File: config.mk
export PLATFORM = asap7
export DESIGN_NAME = memory_turn_ctrl_flat
export DESIGN_NICKNAME = d
export VERILOG_FILES = /design/src/rtl/memory_turn_ctrl_if.sv /design/src/rtl/memory_turn_ctrl.sv /design/src/flat_wrapper.sv
export SDC_FILE = /design/constraint.sdc
export NUM_CORES = 1
export LEC_CHECK = 0
export BUFFER_PORTS_ARGS = -buffer_cell BUFx2_ASAP7_75t_R
export CORE_ASPECT_RATIO = 1.5
export CORE_MARGIN = 2
export CORE_UTILIZATION = 33
export CORNER = TC
export DETAILED_ROUTE_END_ITERATION = 10
export SLEW_MARGIN = 20
export SYNTH_ARGS = -nofsm -noshare
export SYNTH_HDL_FRONTEND = slang
export SYNTH_SLANG_ARGS = --single-unit
export TNS_END_PERCENT = 100
File: constraint.sdc
# times in ps, capacitances in fF
create_clock -name i_clk -period 422 [get_ports i_clk]
set_clock_uncertainty 5 [all_clocks]
set_input_delay 21.1 -clock i_clk [delete_from_list [all_inputs] [get_ports i_clk]]
set_output_delay 21.1 -clock i_clk [all_outputs]
set_load 10 [all_outputs]
File: src/rtl/memory_turn_ctrl_if.sv
// Selector/board-side bundle for the memory-game turn sequencer.
// The master side is the selector and board; the slave side is the sequencer.
interface memory_turn_ctrl_if;
   logic       start;
   logic       select;
   logic [3:0] sel_idx;
   logic [3:0] card_val;
   logic       slot_avail;
   logic       player;
   logic [3:0] reveal_a;
   logic [3:0] reveal_b;
   logic [1:0] reveal_en;
   logic       clear_we;
   logic [3:0] clear_idx;
   logic       match;
   logic       timeout;
   logic [7:0] score0;
   logic [7:0] score1;
   logic       game_over;
   logic [1:0] winner;

   modport master (
      output start, select, sel_idx, card_val, slot_avail,
      input  player, reveal_a, reveal_b, reveal_en, clear_we, clear_idx,
      input  match, timeout, score0, score1, game_over, winner
   );

   modport slave (
      input  start, select, sel_idx, card_val, slot_avail,
      output player, reveal_a, reveal_b, reveal_en, clear_we, clear_idx,
      output match, timeout, score0, score1, game_over, winner
   );
endinterface

File: src/rtl/memory_turn_ctrl.sv
// Two-player memory-game turn sequencer: accepted 2nd pick -> match pulse +1 cycle, clears at +2/+3.
// No backpressure: selects outside PICK1/PICK2 or failing the pick rules are dropped.
module memory_turn_ctrl #(
   parameter int NUM_CARDS    = 16,
   parameter int SHOW_CYCLES  = 50,
   parameter int TURN_TIMEOUT = 1000
) (
   input  logic              i_clk,
   input  logic              i_rst,
   memory_turn_ctrl_if.slave bus
);
   localparam int TW = $clog2(TURN_TIMEOUT);
   localparam int SW = $clog2(SHOW_CYCLES + 1);
   localparam logic [TW-1:0] TIMER_LAST = TW'(TURN_TIMEOUT - 1);
   localparam logic [SW-1:0] SHOW_LOAD  = SW'(SHOW_CYCLES - 1);
   localparam logic [4:0]    SLOT_LIMIT = 5'(NUM_CARDS);
   localparam logic [3:0]    PAIRS_INIT = 4'(NUM_CARDS / 2);

   typedef enum logic [2:0] {
      S_IDLE, S_PICK1, S_PICK2, S_COMPARE, S_SHOW, S_CLEAR1, S_CLEAR2, S_DONE
   } state_t;

   state_t        r_state;
   logic [TW-1:0] r_timer;
   logic [SW-1:0] r_show_cnt;
   logic [3:0]    r_pairs_left;
   logic [3:0]    r_idx_a, r_idx_b, r_val_a, r_val_b;
   logic          r_player, r_clear_we, r_match, r_timeout, r_game_over;
   logic [1:0]    r_reveal_en, r_winner;
   logic [3:0]    r_clear_idx;
   logic [7:0]    r_score0, r_score1;

   logic       w_sel_ok, w_expire;
   logic [1:0] w_winner;

   assign w_sel_ok = bus.select && bus.slot_avail && ({1'b0, bus.sel_idx} < SLOT_LIMIT);
   assign w_expire = (r_timer == TIMER_LAST);
   assign w_winner = (r_score0 > r_score1) ? 2'b01 :
                     (r_score1 > r_score0) ? 2'b10 : 2'b11;

   always_ff @(posedge i_clk) begin
      if (i_rst) begin
         r_state      <= S_IDLE;
         r_timer      <= '0;
         r_show_cnt   <= '0;
         r_pairs_left <= '0;
         r_idx_a      <= '0;
         r_idx_b      <= '0;
         r_val_a      <= '0;
         r_val_b      <= '0;
         r_player     <= 1'b0;
         r_clear_we   <= 1'b0;
         r_clear_idx  <= '0;
         r_match      <= 1'b0;
         r_timeout    <= 1'b0;
         r_game_over  <= 1'b0;
         r_reveal_en  <= '0;
         r_winner     <= '0;
         r_score0     <= '0;
         r_score1     <= '0;
      end else begin
         r_match    <= 1'b0;
         r_timeout  <= 1'b0;
         r_clear_we <= 1'b0;
         case (r_state)
            S_IDLE, S_DONE: begin
               if (bus.start) begin
                  r_player     <= 1'b0;
                  r_score0     <= '0;
                  r_score1     <= '0;
                  r_pairs_left <= PAIRS_INIT;
                  r_timer      <= '0;
                  r_reveal_en  <= '0;
                  r_game_over  <= 1'b0;
                  r_winner     <= '0;
                  r_state      <= S_PICK1;
               end
            end
            S_PICK1: begin
               if (w_sel_ok) begin
                  r_idx_a     <= bus.sel_idx;
                  r_val_a     <= bus.card_val;
                  r_reveal_en <= 2'b01;
                  r_timer     <= '0;
                  r_state     <= S_PICK2;
               end else if (w_expire) begin
                  r_timeout   <= 1'b1;
                  r_reveal_en <= '0;
                  r_player    <= ~r_player;
                  r_timer     <= '0;
               end else begin
                  r_timer <= r_timer + 1'b1;
               end
            end
            S_PICK2: begin
               if (w_sel_ok && (bus.sel_idx != r_idx_a)) begin
                  r_idx_b     <= bus.sel_idx;
                  r_val_b     <= bus.card_val;
                  r_reveal_en <= 2'b11;
                  r_match     <= (bus.card_val == r_val_a);
                  r_state     <= S_COMPARE;
               end else if (w_expire) begin
                  r_timeout   <= 1'b1;
                  r_reveal_en <= '0;
                  r_player    <= ~r_player;
                  r_timer     <= '0;
                  r_state     <= S_PICK1;
               end else begin
                  r_timer <= r_timer + 1'b1;
               end
            end
            S_COMPARE: begin
               // r_match was computed from the same two values latched in PICK1/PICK2
               if (r_match) begin
                  if (!r_player && r_score0 != 8'hFF) r_score0 <= r_score0 + 8'd1;
                  if (r_player && r_score1 != 8'hFF)  r_score1 <= r_score1 + 8'd1;
                  r_pairs_left <= r_pairs_left - 4'd1;
                  r_clear_we   <= 1'b1;
                  r_clear_idx  <= r_idx_a;
                  r_state      <= S_CLEAR1;
               end else begin
                  r_show_cnt <= SHOW_LOAD;
                  r_state    <= S_SHOW;
               end
            end
            S_SHOW: begin
               if (r_show_cnt == '0) begin
                  r_reveal_en <= '0;
                  r_player    <= ~r_player;
                  r_timer     <= '0;
                  r_state     <= S_PICK1;
               end else begin
                  r_show_cnt <= r_show_cnt - 1'b1;
               end
            end
            S_CLEAR1: begin
               r_clear_we  <= 1'b1;
               r_clear_idx <= r_idx_b;
               r_state     <= S_CLEAR2;
            end
            S_CLEAR2: begin
               r_reveal_en <= '0;
               r_timer     <= '0;
               if (r_pairs_left == '0) begin
                  r_game_over <= 1'b1;
                  r_winner    <= w_winner;
                  r_state     <= S_DONE;
               end else begin
                  r_state <= S_PICK1;
               end
            end
            default: r_state <= S_IDLE;
         endcase
      end
   end

   assign bus.player    = r_player;
   assign bus.reveal_a  = r_idx_a;
   assign bus.reveal_b  = r_idx_b;
   assign bus.reveal_en = r_reveal_en;
   assign bus.clear_we  = r_clear_we;
   assign bus.clear_idx = r_clear_idx;
   assign bus.match     = r_match;
   assign bus.timeout   = r_timeout;
   assign bus.score0    = r_score0;
   assign bus.score1    = r_score1;
   assign bus.game_over = r_game_over;
   assign bus.winner    = r_winner;
endmodule

File: src/flat_wrapper.sv
// flat-port wrapper written by rule: the top's interface ports become plain ports
module memory_turn_ctrl_flat 
#(
   parameter int NUM_CARDS    = 16,
   parameter int SHOW_CYCLES  = 50,
   parameter int TURN_TIMEOUT = 1000
)
  (i_clk, i_rst, bus_start, bus_select, bus_sel_idx, bus_card_val, bus_slot_avail, bus_player, bus_reveal_a, bus_reveal_b, bus_reveal_en, bus_clear_we, bus_clear_idx, bus_match, bus_timeout, bus_score0, bus_score1, bus_game_over, bus_winner);
  memory_turn_ctrl_if bus_i ();
  input  logic i_clk;
  input  logic i_rst;
  input wire logic [$bits(bus_i.start)-1:0] bus_start;
  input wire logic [$bits(bus_i.select)-1:0] bus_select;
  input wire logic [$bits(bus_i.sel_idx)-1:0] bus_sel_idx;
  input wire logic [$bits(bus_i.card_val)-1:0] bus_card_val;
  input wire logic [$bits(bus_i.slot_avail)-1:0] bus_slot_avail;
  output wire logic [$bits(bus_i.player)-1:0] bus_player;
  output wire logic [$bits(bus_i.reveal_a)-1:0] bus_reveal_a;
  output wire logic [$bits(bus_i.reveal_b)-1:0] bus_reveal_b;
  output wire logic [$bits(bus_i.reveal_en)-1:0] bus_reveal_en;
  output wire logic [$bits(bus_i.clear_we)-1:0] bus_clear_we;
  output wire logic [$bits(bus_i.clear_idx)-1:0] bus_clear_idx;
  output wire logic [$bits(bus_i.match)-1:0] bus_match;
  output wire logic [$bits(bus_i.timeout)-1:0] bus_timeout;
  output wire logic [$bits(bus_i.score0)-1:0] bus_score0;
  output wire logic [$bits(bus_i.score1)-1:0] bus_score1;
  output wire logic [$bits(bus_i.game_over)-1:0] bus_game_over;
  output wire logic [$bits(bus_i.winner)-1:0] bus_winner;
  assign bus_i.start = bus_start;
  assign bus_i.select = bus_select;
  assign bus_i.sel_idx = bus_sel_idx;
  assign bus_i.card_val = bus_card_val;
  assign bus_i.slot_avail = bus_slot_avail;
  assign bus_player = bus_i.player;
  assign bus_reveal_a = bus_i.reveal_a;
  assign bus_reveal_b = bus_i.reveal_b;
  assign bus_reveal_en = bus_i.reveal_en;
  assign bus_clear_we = bus_i.clear_we;
  assign bus_clear_idx = bus_i.clear_idx;
  assign bus_match = bus_i.match;
  assign bus_timeout = bus_i.timeout;
  assign bus_score0 = bus_i.score0;
  assign bus_score1 = bus_i.score1;
  assign bus_game_over = bus_i.game_over;
  assign bus_winner = bus_i.winner;
  memory_turn_ctrl #(.NUM_CARDS(NUM_CARDS), .SHOW_CYCLES(SHOW_CYCLES), .TURN_TIMEOUT(TURN_TIMEOUT)) u_core (.i_clk(i_clk), .i_rst(i_rst), .bus(bus_i));
endmodule
# After elaboration in Yosys (flattened, before gate mapping)

Index checks and enable logic that the tools add are counted.

$add $sub $neg: 5
Multipliers: 0
Divide/modulo/power cells: 0
Magnitude comparators: 2
Equal/unequal tests: 24
Shift-type cells: 0
Multiplexer cells: 53
Bitwise logic cells: 3
Reduce and logical (&&, ||, !) cells: 28

Operator list:

| kind                  | number |
|---|---|
| $mux 10               | 5 |
| $pmux 10 s5           | 1 |
| $mux 8                | 5 |
| $pmux 8 s2            | 2 |
| $pmux 3 s7            | 1 |
| $mux 3                | 6 |
| $add 8x1->8 const B   | 2 |
| $gt 8x8->1            | 2 |
| $ne 8x8->1 const B    | 2 |
| $pmux 4 s2            | 2 |
| $reduce_and 4->1      | 4 |
| $mux 2                | 7 |
| $eq 3x3->1 const B    | 4 |
| $mux 1                | 12 |
| $mux 4                | 3 |
| $mux 6                | 2 |
| $ne 2x1->1 const B    | 6 |
| $pmux 6 s2            | 1 |
| $reduce_and 3->1      | 4 |
| $add 10x1->10 const B | 1 |
| $eq 10x10->1 const B  | 1 |
| $ne 2x2->1 const B    | 5 |
| $pmux 2 s5            | 1 |
| $reduce_bool 2->1     | 4 |
| 22 further kinds      | 32 |

Register bits after elaboration: 64
Bits in latches: 0
Bits in writable memories: 0
ROM bits: 0
Bits of input ports: 13
Output and inout port bits: 37
Logic and storage cells: 132
Memories kept: 0

# Logic depth before layout (Yosys ltp)

Gate-level depths: netlist of the first run.

Depth in word-level cells: 5
Mapped depth: 9
Gate-level depth less buffers: 6

# Worst setup path before layout of the first run

OpenSTA, ideal clock, no wires.

Path kind: register to register
Start: register u_core.r_match, in the netlist u_core.bus.match
End: register u_core.r_score1[4], in the netlist u_core.bus.score1[4]
Library setup time: 19.6 ps
Arrival: 299.5 ps
Required time: 397.4 ps
Setup slack: 97.9 ps
Cell stages (with the launch flop): 8
Path buffers: 1
Clock period less this slack: 324.1 ps
Path through: DFFHQNx1 INVx1 AND3x1 OR2x2 BUFx6f AND3x4 AND5x1 AO21x1

Cells in the longest elaborated chain, start to end: 2

Ends and longest elaborated chain:

| item                       | RTL line                | source |
|---|---|---|
| from (decl)                | memory_turn_ctrl.sv:28  | `logic r_player, r_clear_we, r_match, r_timeout, r_game_over;` |
| from (signal assigned)     | memory_turn_ctrl.sv:100 | `r_match <= (bus.card_val == r_val_a);` |
| $ne 2x1->1 (no line)       | --                      |  |
| $reduce_and 4->1 (no line) | --                      |  |
| to (signal assigned)       | memory_turn_ctrl.sv:116 | `if (r_player && r_score1 != 8'hFF) r_score1 <= r_score1 + 8'd1;` |
| to (decl)                  | memory_turn_ctrl.sv:31  | `logic [7:0] r_score0, r_score1;` |

No other way between the ends.
A chain may end at the register's enable or synchronous reset.

# Worst setup path after layout of the first run

Start: register u_core.r_state[0]
End: register u_core.r_timer[0]

Cells in the longest elaborated chain, start to end: 4
Elaborated cells between the ends (all ways): 13
Classes of those cells: eq/ne: 8; mux: 1; reduce/logical: 4

Ends and longest elaborated chain:

| item                                                      | RTL line                | source |
|---|---|---|
| from (decl)                                               | memory_turn_ctrl.sv:23  | `state_t r_state;` |
| from (signal assigned)                                    | memory_turn_ctrl.sv:43  | `r_state <= S_IDLE;` |
| from (signal assigned)                                    | memory_turn_ctrl.sv:76  | `r_state <= S_PICK1;` |
| from (signal assigned)                                    | memory_turn_ctrl.sv:85  | `r_state <= S_PICK2;` |
| $eq 3x3->1 or $logic_not 3->1 (tied branches)             | memory_turn_ctrl.sv:65  | `case (r_state)` |
| $reduce_or 2->1                                           | memory_turn_ctrl.sv:65  |  |
| $reduce_bool 5->1 (no line) or $ne 2x2->1 (tied branches) | --                      |  |
| $reduce_and 4->1 (no line)                                | --                      |  |
| to (signal assigned)                                      | memory_turn_ctrl.sv:92  | `r_timer <= r_timer + 1'b1;` |
| to (signal assigned)                                      | memory_turn_ctrl.sv:109 | `r_timer <= r_timer + 1'b1;` |
| to (decl)                                                 | memory_turn_ctrl.sv:24  | `logic [TW-1:0] r_timer;` |

Parallel ways exist; a longest one is shown, timed or not.

==> results.sh, run 1 <==
export IMPL_status="finished, final reports clean"
export IMPL_holdCritPathClass="in -> reg"
export IMPL_hold_viol=0
export IMPL_cp_required_ps=472
export IMPL_cp_end_kind="flip-flop"
export IMPL_drc_errors=0
export IMPL_final_area_um2=63.2
export IMPL_yosys_warnings=1
export IMPL_vdd_ir_drop_max_uv=4000
export IMPL_finalCritPeriodShare_pct=82.8
export IMPL_initial_core_util_pct=33.9
export IMPL_synth_seq_area_share_pct=34.5
export IMPL_vias_per_cell=6.60
export IMPL_finalMaxSlewViolations=0
export IMPL_fp_dieH_um=19.7
export IMPL_clk_latency_ps=64
export IMPL_ys_seq_elements=64
export IMPL_cts_buffers_inserted=9
export IMPL_worstPathArrival_ps=400
export IMPL_syn_to_final_growth_pct=16.6
export IMPL_syn_inst=442
export IMPL_row_count=57
export IMPL_drt_wl_total_mm=1.18
export IMPL_num_vias=4056
export IMPL_antenna_cells=0
export IMPL_maxCapViolations=0
export IMPL_grt_use_total_pct=4.88
export IMPL_grt_pass1_wl_mm=1.84
export IMPL_grt_max_degree=37
export IMPL_grt_pass1_vias=3815
export IMPL_ios=50
export IMPL_power_density_nw_per_um2=10100
export IMPL_htreeDepth=3
export IMPL_drive_gt1_share_pct=35.1
export IMPL_wl_m3_um=631
export IMPL_dp_final_hpwl_um=887
export IMPL_dpl_cell_count=587
export IMPL_synth_cell_types=37
export IMPL_synth_top_flop_cell="DFFHQNx1"
export IMPL_portBuffers=49
export IMPL_p_leak_nw=59.3
export IMPL_rsz0062_at_grt="false"
export IMPL_core_area_um2=160
export IMPL_cts_buffer_depth=2
export IMPL_cts_root_buf="BUFx4"
export IMPL_setup_tns_ps=0
export IMPL_synthArstFlopShare_pct=0
export IMPL_crit_fanout=13
export IMPL_fmax_mhz=2860
export IMPL_critical_path_class="reg -> reg"
export IMPL_fin_crit_ps=349
export IMPL_die_w_um=14.5
export IMPL_ant_nets=0
export IMPL_syn_area_um2=54.2
export IMPL_gp_congestion=0.521
export IMPL_drtPass1Iterations=2
export IMPL_reg2reg_slack_ps=73
export IMPL_placed_area_um2=59.6
export IMPL_synthesis_nets=455
export IMPL_wl_m4_um=67
export IMPL_dieArea_um2=285
export IMPL_m2_length_um=434
export IMPL_crit_path_start_kind="flip-flop"
export IMPL_post_layout_nonfiller_instances=615
export IMPL_cts_tree="done"
export IMPL_avgSynthCellArea_um2=0.123
export IMPL_fin_nets=509
export IMPL_worstMarginPinSlew_ps=129
export IMPL_overflow=0
export IMPL_whs_ps=2.24
export IMPL_cts_sinks=64
export IMPL_clkTransAtPathRegs_ps=24
export IMPL_maxSlewHeadroom_pct=59.7
export IMPL_post_drt_wl_per_cell_um=1.91
export IMPL_finalPower_mw=0.639
export IMPL_setup_violations=0
export IMPL_initialDrtViolationCount=84
## sequential cells by signal, indices dropped and copies added (netlist names)
name,flops
u_core.r_val_a,4
u_core.bus.reveal_b,4
u_core.bus.winner,2
u_core.bus.player,1
u_core.r_show_cnt,6
u_core.bus.timeout,1
u_core.r_state,3
u_core.bus.reveal_en,2
u_core.r_timer,10
u_core.bus.score1,8
u_core.bus.match,1
u_core.bus.reveal_a,4
u_core.bus.clear_idx,4
u_core.bus.clear_we,1
u_core.bus.game_over,1
u_core.bus.score0,8
u_core.r_pairs_left,4
## kinds of logic (layout without fill, tap and decap cells)
| family | after synthesis | in the layout | synth area share, % |
|---|---|---|---|
| compound gates | 119 | 119 | 24.0 |
| xor+xnor | 15 | 15 | 4.44 |
| fa+ha+maj | 2 | 2 | 0.485 |
| buf+inv | 80 | 139 | 8.24 |
| flops | 64 | 64 | 34.5 |
| simple gates | 162 | 162 | 28.3 |
## synth_stat cells, drive strengths merged (4+ instances only)
| master | n | share of area, % |
|---|---|---|
| AO22 | 5 | 1.2 |
| AND5 | 6 | 1.3 |
| OA211 | 27 | 5.8 |
| AND4 | 6 | 1.1 |
| OR3 | 15 | 2.4 |
| NOR3 | 4 | 1.2 |
| OR2 | 9 | 1.5 |
| AND3 | 20 | 3.4 |
| NOR2 | 37 | 6.0 |
| BUF | 24 | 3.6 |
| OA21 | 24 | 4.5 |
| AND2 | 11 | 1.8 |
| XOR2 | 6 | 1.8 |
| XNOR2 | 9 | 2.7 |
| AO21 | 37 | 6.0 |
| OR5 | 5 | 1.1 |
| OAI21 | 5 | 1.1 |
| DFFHQN | 64 | 34 |
| AOI21 | 7 | 1.5 |
| INV | 56 | 4.6 |
| NAND2 | 38 | 6.1 |
| OR4 | 8 | 1.5 |
## through the flow
stage	util, %	worst slack (ps)
after floorplan	-	97.9
after global placement	37.4	79.3
after detailed placement	37.4	75.4
after CTS	39.4	75.9
after global routing	39.6	62.3
final	39.6	72.7
## power by group
group          total [mW]  leakage, nW  switching (mW)  internal [mW]
Combinational       0.212         41.4           0.121         0.0914
Sequential          0.231         14.1          0.0245          0.206
Clock               0.196         3.81          0.0740          0.122
Total               0.639         59.3           0.219          0.420
## critical path, stage by stage, from the launching register on
cell	delay, ps
DFFHQNx1	99
NOR2x1	43
NAND2x1	43
OA211x2	46
AND2x2	31
AO21x1	48
NOR2x1	23
## layer usage
layer,GRT usage [%],up-vias,share of wire (%)
M7,0,-,0
M6,0,0,0
M5,1.88,0,3.5
M4,1.32,47,5.7
M3,10.8,180,54
M2,9.50,2196,37
M1,-,1633,-
## timing repair
item / in CTS / in global routing
resized for setup: 0 / 0
hold endpoints to repair: 13 / 8
setup buffers: 0 / 0
hold buffers: 8 / 4
## area by class of cell
cell class | instances | area, um^2
Sequential cell | 64 | 18.7
Inverter | 56 | 2.49
Timing Repair Buffer | 67 | 4.97
Fill cell | 829 | 96.4
Tap cell | 114 | 3.32
Clock buffer | 13 | 2.43
Multi-Input combinational cell | 298 | 31.0
Clock inverter | 3 | 0.248
## final timing paths
kind                                               from                      end  cells after the start
worst max-delay path                  u_core.r_state[0]        u_core.r_timer[0]                      6
worst min-delay path                    bus_card_val[1]        u_core.r_val_a[1]                      3
worst max register to register        u_core.r_state[0]        u_core.r_timer[0]                      6
worst min register to register  u_core.bus.reveal_en[1]  u_core.bus.reveal_en[1]                      1
## cell usage in the layout (no fill, tap or decap)
master    count
INVx5         1
AND3x4        1
OR4x2         1
AND3x1       19
INVx3         3
OA21x2       24
INVx2         1
DFFHQNx1     64
XNOR2x2       9
AOI22x1       3
NOR2x1       37
AO32x1        3
AO22x1        5
BUFx3         6
OA211x2      27
OR2x2         9
AND5x1        6
AO221x1       3
OR5x1         5
OAI21x1       5
BUFx2        61
OR4x1         7
OAI22x1       1
MAJx2         2
NAND3x1       3
XOR2x2        6
AND2x2       11
AOI211x1      3
OR3x1        15
INVx1        54
AO21x1       37
AND4x1        6
NAND2x1      38
NOR3x1        4
BUFx10        1
AO31x2        1
BUFx24        3
AOI21x1       7
BUFx4         9
Note: power is estimated with default switching activity, not from simulation.
==> run 2, diff against run 1 <==
- ABC_AREA: unset -> 1
- clock period: 422 -> 290 ps (I/O delays scaled with it)
==> run 2 against run 1 <==
Against the previous run:
- flip-flop and latch count did not move
- utilization increased by 2.7 points
- worst hold slack got worse by 0.60 ps
- setup slack worse by 66 ps
- largest cell class unchanged
- area after synthesis up 12%
- power grew 56%
- fmax grew 23%
- combinational power up 110%
- non-clock buffer count up 55
- critical path depth up 3
- first-iteration DRC count rose by 3.6%
- cell count rose by 22%
==> results.sh, run 2 <==
export IMPL_clk_latency_ps=62
export IMPL_syn_inst=505
export IMPL_drc_errors=0
export IMPL_yosys_warnings=1
export IMPL_synth_top_cell_by_area="DFFHQNx1"
export IMPL_crit_path_start_kind="flip-flop"
export IMPL_ant_nets=0
export IMPL_fillCellCount=943
export IMPL_worstPathCellList="NOR2x2, NAND2x2, NAND2x2, AND2x4, NOR2x2, AOI21x1, BUFx3, NAND2x1, AOI21x1"
export IMPL_portBuffers=49
export IMPL_vias_per_cell=5.76
export IMPL_p_sw_mw=0.389
export IMPL_fp_dieH_um=20.6
export IMPL_p_sw_share_pct=38.9
export IMPL_cp_end_kind="flip-flop"
export IMPL_vdd_ir_drop_max_uv=4630
export IMPL_synthArstFlopShare_pct=0
export IMPL_clkTransAtPathRegs_ps=21
export IMPL_cts_root_buf="BUFx4"
export IMPL_holdPathStages=4
export IMPL_r2r_end="u_core.bus.score1[1]"
export IMPL_overflow=0
export IMPL_pwr_share_seq_pct=33.8
export IMPL_status="finished, final reports clean"
export IMPL_startpoint="u_core.r_state[1]"
export IMPL_final_util_pct=42.3
export IMPL_intPower_mw=0.610
export IMPL_finalCritPeriodShare_pct=97.6
export IMPL_core_area_um2=178
export IMPL_worstPathArrival_ps=325
export IMPL_synthesis_nets=518
export IMPL_finalMaxSlewViolations=0
export IMPL_syn_to_final_growth_pct=24.3
export IMPL_worstMarginPinSlew_ps=100
export IMPL_cts_buffers_inserted=9
export IMPL_grt_pass1_vias=4344
export IMPL_reg2reg_from="u_core.r_state[1]"
export IMPL_fmax_mhz=3530
export IMPL_reg2reg_depth=9
export IMPL_regMostFlops="u_core.r_timer"
export IMPL_crit_slowest_cell="DFFHQNx2"
export IMPL_cts_sinks=64
export IMPL_drive_gt1_share_pct=41.1
export IMPL_whs_ps=1.64
export IMPL_synth_seq_area_share_pct=30.9
export IMPL_setup_tns_ps=0
export IMPL_synthSimpleGateAreaFrac_pct=31.7
export IMPL_htreeDepth=3
export IMPL_synthAdderAreaFrac_pct=0.652
export IMPL_row_count=60
export IMPL_crit_cells=9
export IMPL_post_drt_wl_per_cell_um=1.65
export IMPL_setup_violations=0
export IMPL_num_vias=4331
export IMPL_ios=50
export IMPL_synthXorXnorAreaFrac_pct=5.58
export IMPL_synth_comb_area_leader="simple AND/OR/NAND/NOR gates"
export IMPL_ys_seq_elements=64
export IMPL_grt_max_degree=22
export IMPL_p_comb_share_pct=45.5
export IMPL_fin_nets=640
export IMPL_die_w_um=15.0
export IMPL_gp_congestion=0.554
export IMPL_crit_fanout=5
export IMPL_grt_pass1_wl_mm=2.04
export IMPL_cts_buffer_depth=2
export IMPL_cp_num_buf_inv=1
export IMPL_p_leak_nw=74.7
export IMPL_slowest_delay_ps=77
export IMPL_maxCapViolations=0
export IMPL_dieArea_um2=309
export IMPL_hold_viol=0
export IMPL_final_common_cell="NAND2x1"
export IMPL_rsz0062_at_grt="true"
export IMPL_reg2reg_slack_ps=7
export IMPL_antenna_cells=0
export IMPL_cts_tree="done"
export IMPL_initial_core_util_pct=34.0
export IMPL_power_density_nw_per_um2=13300
export IMPL_synth_most_common_cell="NAND2x1"
export IMPL_maxSlewHeadroom_pct=68.7
export IMPL_drtPass1Iterations=4
export IMPL_final_cell_mix="NAND2x1, BUFx2, INVx1"
export IMPL_dp_final_hpwl_mm=1.00
export IMPL_initialDrtViolationCount=87
export IMPL_largest_register_ff_count=10
export IMPL_drt_wl_total_mm=1.24
export IMPL_synth_cell_types=32
export IMPL_p_clk_share_pct=20.7
export IMPL_synth_area_leaders="DFFHQNx1, NAND2x1, AOI21x1"
export IMPL_finalPower_mw=1.00
export IMPL_synth_top_cell_area_share_pct=30.9
export IMPL_grt_use_total_pct=4.96
export IMPL_synth_compound_area_share_pct=22.9
export IMPL_critical_path_class="reg -> reg"
export IMPL_cp_endpoint="u_core.bus.score1[1]"
export IMPL_seqCellArea_um2=18.7
export IMPL_synth_top_flop_cell="DFFHQNx1"
export IMPL_avgSynthCellArea_um2=0.120
export IMPL_fin_crit_ps=283
export IMPL_syn_area_um2=60.4
export IMPL_path_delay_family="simple AND/OR/NAND/NOR gates"
export IMPL_holdCritPathClass="in -> reg"
export IMPL_cp_required_ps=332
export IMPL_multiInputGateArea_um2=37.0
export IMPL_synth_commonest_cells="NAND2x1, INVx1, DFFHQNx1"
[run 2: cell count changes after synthesis, sizes merged, moves of 9 or more]
| cell | before | now |
|---|---|---|
| OR3 | 15 | 4 |
| AO21 | 37 | 21 |
| NOR2 | 37 | 52 |
| AOI21 | 7 | 49 |
| AND2 | 11 | 20 |
| BUF | 24 | 11 |
| INV | 56 | 81 |
| OAI21 | 5 | 18 |
| NAND2 | 38 | 89 |
| OA211 | 27 | 4 |
[run 2: worst min-delay path by stage]
stage,slack [ps],from,to
final,2,i_rst,u_core.bus.winner[1]
after global routing,0.1,i_rst,u_core.bus.winner[1]
after CTS,0.09,i_rst,u_core.bus.winner[1]
after detailed placement,36,i_rst,u_core.r_state[2]
after global placement,35,i_rst,u_core.r_state[2]
after floorplan,29,bus_card_val[0],u_core.r_val_a[0]
[run 2: power groups by stage]
stage | Sequential, mW | Clock, mW | Combinational (mW)
global route | 0.340 | 0.218 | 0.479
floorplan | 0.347 | 0 | 0.342
CTS | 0.337 | 0.210 | 0.443
detailed placement | 0.348 | 0 | 0.438
finish | 0.338 | 0.207 | 0.455
global placement | 0.347 | 0 | 0.436
[run 2: through the flow]
step / cells / area (um^2) / worst slack, ps
after global routing: 752 / 75.0 / -4.67
after CTS: 744 / 74.2 / 0.285
after detailed placement: 713 / 71.2 / -0.306
after global placement: 713 / 71.2 / 5.01
after floorplan: 505 / 60.6 / -5.61
final: 752 / 75.0 / 6.97
[run 2: logic make-up after synthesis]
family / Yosys count
and+or+nand+nor: 198
AOI/OAI and AO/OA: 127
buffers and inverters: 92
DFF: 64
xor gates and xnor gates: 21
adders and majority gates: 3
[run 2: area by class of cell]
class / instances / area share (%)
Sequential cell: 64 / 25.0
Tap cell: 120 / 4.66
Clock inverter: 1 / 0.0971
Clock buffer: 15 / 2.39
Inverter: 81 / 5.36
Multi-Input combinational cell: 349 / 49.3
Timing Repair Buffer: 122 / 13.2
[run 2: tightest hold or removal path: cells and delay by family]
| kind | cells | cell delay, ps |
|---|---|---|
| buffers and inverters | 3 | 58 |
| AOI/OAI and AO/OA | 1 | 9 |
[run 2: routing by layer]
metal	global-route usage, %	part of all wire [%]	wire length, um
M2	9.26	36	448
M4	1.46	5.0	62
M7	0	0	0
M3	11.6	56	699
M6	0	0	0
M5	1.43	2.7	33
[run 2: repair_timing]
item / in CTS / in global routing
pin swaps: 0 / 3
hold endpoints to repair: 18 / 0
gates cloned: 0 / 0
resized for setup: 1 / 5
setup buffers: 0 / 8
hold buffers: 15 / 0
setup endpoints to repair: 4 / 27
==> run 3, diff against run 2 <==
- CORE_UTILIZATION: 33 -> 54
- PLACE_DENSITY: unset -> 0.79
==> run 3 against run 2 <==
Against the previous run:
- utilization increased by 25 points
- worst hold slack improved by 3.9 ps
- critical path depth decreased by 1
- combinational power about the same
- non-clock buffer count decreased by 11
- first-iteration DRC count decreased by 38%
- clock power decreased by 12%
- count of clock-buffer cells in the layout decreased by 2
- global-route usage increased by 2.1 points
- largest power group unchanged
==> results.sh, run 3 (same netlist as run 2, synthesis figures left out) <==
export IMPL_grt_max_degree=31
export IMPL_worstPathCellList="AND2x4, NAND2x2, AOI21x1, AOI21x1, NAND3x1, BUFx6f, AND2x2, NOR2x1"
export IMPL_initialDrtViolationCount=54
export IMPL_worstMarginPinSlew_ps=81.7
export IMPL_regMostFlops="u_core.r_timer"
export IMPL_crit_fanout=12
export IMPL_dp_final_hpwl_um=968
export IMPL_cts_buffers_inserted=9
export IMPL_gp_congestion=0.540
export IMPL_cp_required_ps=334
export IMPL_fin_crit_ps=282
export IMPL_grt_pass1_vias=4386
export IMPL_htreeDepth=3
export IMPL_row_count=47
export IMPL_crit_path_start_kind="flip-flop"
export IMPL_largest_register_ff_count=10
export IMPL_maxSlewHeadroom_pct=74.5
export IMPL_vias_per_cell=6.22
export IMPL_die_w_um=12.6
export IMPL_dpl_cell_count=679
export IMPL_drtPass1Iterations=3
export IMPL_holdCritPathClass="in -> reg"
export IMPL_final_common_cell="NAND2x1"
export IMPL_initial_core_util_pct=55.8
export IMPL_setup_violations=0
export IMPL_final_cell_mix="NAND2x1, BUFx2, INVx1, DFFHQNx1, AOI21x1"
export IMPL_grt_use_total_pct=7.02
export IMPL_cts_root_buf="BUFx4"
export IMPL_grt_pass1_wl_mm=2.00
export IMPL_cts_tree="done"
export IMPL_post_layout_nonfiller_instances=715
export IMPL_cts_sinks=64
export IMPL_path_common_cell="AOI21x1"
export IMPL_drive_gt1_share_pct=40.1
export IMPL_core_area_um2=108
export IMPL_slowest_delay_ps=77
export IMPL_finalMaxSlewViolations=0
export IMPL_overflow=0
export IMPL_critical_path_class="reg -> reg"
export IMPL_syn_to_final_growth_pct=21.4
export IMPL_antenna_cells=0
export IMPL_vdd_ir_drop_max_uv=4210
export IMPL_clkTransAtPathRegs_ps=22
export IMPL_ant_nets=0
export IMPL_drc_errors=0
export IMPL_cts_buffer_depth=2
export IMPL_maxCapViolations=0
export IMPL_crit_slowest_cell="DFFHQNx2"
export IMPL_dieArea_um2=214
export IMPL_drt_wl_total_mm=1.23
export IMPL_cp_end_kind="flip-flop"
export IMPL_worstPathArrival_ps=326
export IMPL_fp_dieH_um=17.0
export IMPL_ios=50
export IMPL_num_vias=4450
export IMPL_p_leak_nw=72.8
export IMPL_fmax_mhz=3540
export IMPL_fin_nets=630
export IMPL_final_util_pct=67.7
export IMPL_power_density_nw_per_um2=13300
export IMPL_clk_latency_ps=63
export IMPL_finalCritPeriodShare_pct=97.3
export IMPL_hold_viol=0
export IMPL_portBuffers=49
export IMPL_post_drt_wl_per_cell_um=1.72
export IMPL_status="finished, final reports clean"
[run 3: final cells by class]
type / count / area (um^2)
Tap cell: 94 / 2.74
Fill cell: 579 / 35.0
Sequential cell: 64 / 18.7
Clock inverter: 2 / 0.146
Timing Repair Buffer: 111 / 9.13
Inverter: 81 / 4.02
Multi-Input combinational cell: 350 / 37.1
Clock buffer: 13 / 1.43
[run 3: path summary, 6_finish.rpt]
kind	end	start	slack (ps)	depth (start not counted)
setup reg to reg	u_core.r_timer[1]	u_core.r_state[1]	8	8
hold reg to reg	u_core.bus.score1[7]	u_core.bus.score1[7]	62	1
hold / removal	u_core.bus.reveal_a[1]	bus_sel_idx[1]	6	4
setup / recovery	u_core.r_timer[1]	u_core.r_state[1]	8	8
[run 3: where the power goes]
group	leakage [nW]	total (mW)	internal (mW)	switching, mW
Sequential	14.3	0.337	0.310	0.0273
Clock	1.88	0.183	0.0886	0.0948
Combinational	56.6	0.452	0.181	0.272
Total	72.8	0.973	0.579	0.394
[run 3: critical path, delay by kind of cell, from the launching register on]
family	cells	cell delay [ps]
buffers and inverters	1	28
AOI/OAI and AO/OA	2	54
and+or+nand+nor	5	100
DFF	1	77
[run 3: through the flow]
| step | total power [mW] | setup TNS [ps] | instance area [um^2] | hold slack, ps | worst slack (ps) |
|---|---|---|---|---|---|
| after floorplan | 0.689 | -61.0 | 60.6 | 28.9 | -5.61 |
| after global placement | 0.769 | -0.0414 | 69.8 | 40.1 | -0.0414 |
| after detailed placement | 0.775 | -4.77 | 69.8 | 40.6 | -1.73 |
| after CTS | 0.953 | 0 | 72.5 | 3.66 | 0.759 |
| after global routing | 1.00 | -1.83 | 73.3 | 1.67 | -0.742 |
| final | 0.973 | 0 | 73.3 | 5.54 | 7.79 |
[run 3: what timing repair did]
| item | CTS | global route |
|---|---|---|
| hold buffers | 15 | 0 |
| setup buffers | 0 | 5 |
| pin swaps | 0 | 1 |
| gates cloned | 0 | 1 |
| hold endpoints to repair | 21 | 0 |
| endpoints found under the setup margin | 8 | 25 |
| gates resized for setup | 1 | 6 |
[run 3: metal layers]
layer / vias up / routed length (um) / GRT usage, % / share of wire [%]
M7: - / 0 / 0 / 0
M6: 0 / 0 / 0 / 0
M5: 0 / 30 / 1.70 / 2.4
M4: 38 / 62 / 1.90 / 5.0
M3: 150 / 711 / 17.1 / 58
M2: 2434 / 428 / 12.8 / 35
M1: 1828 / - / - / -
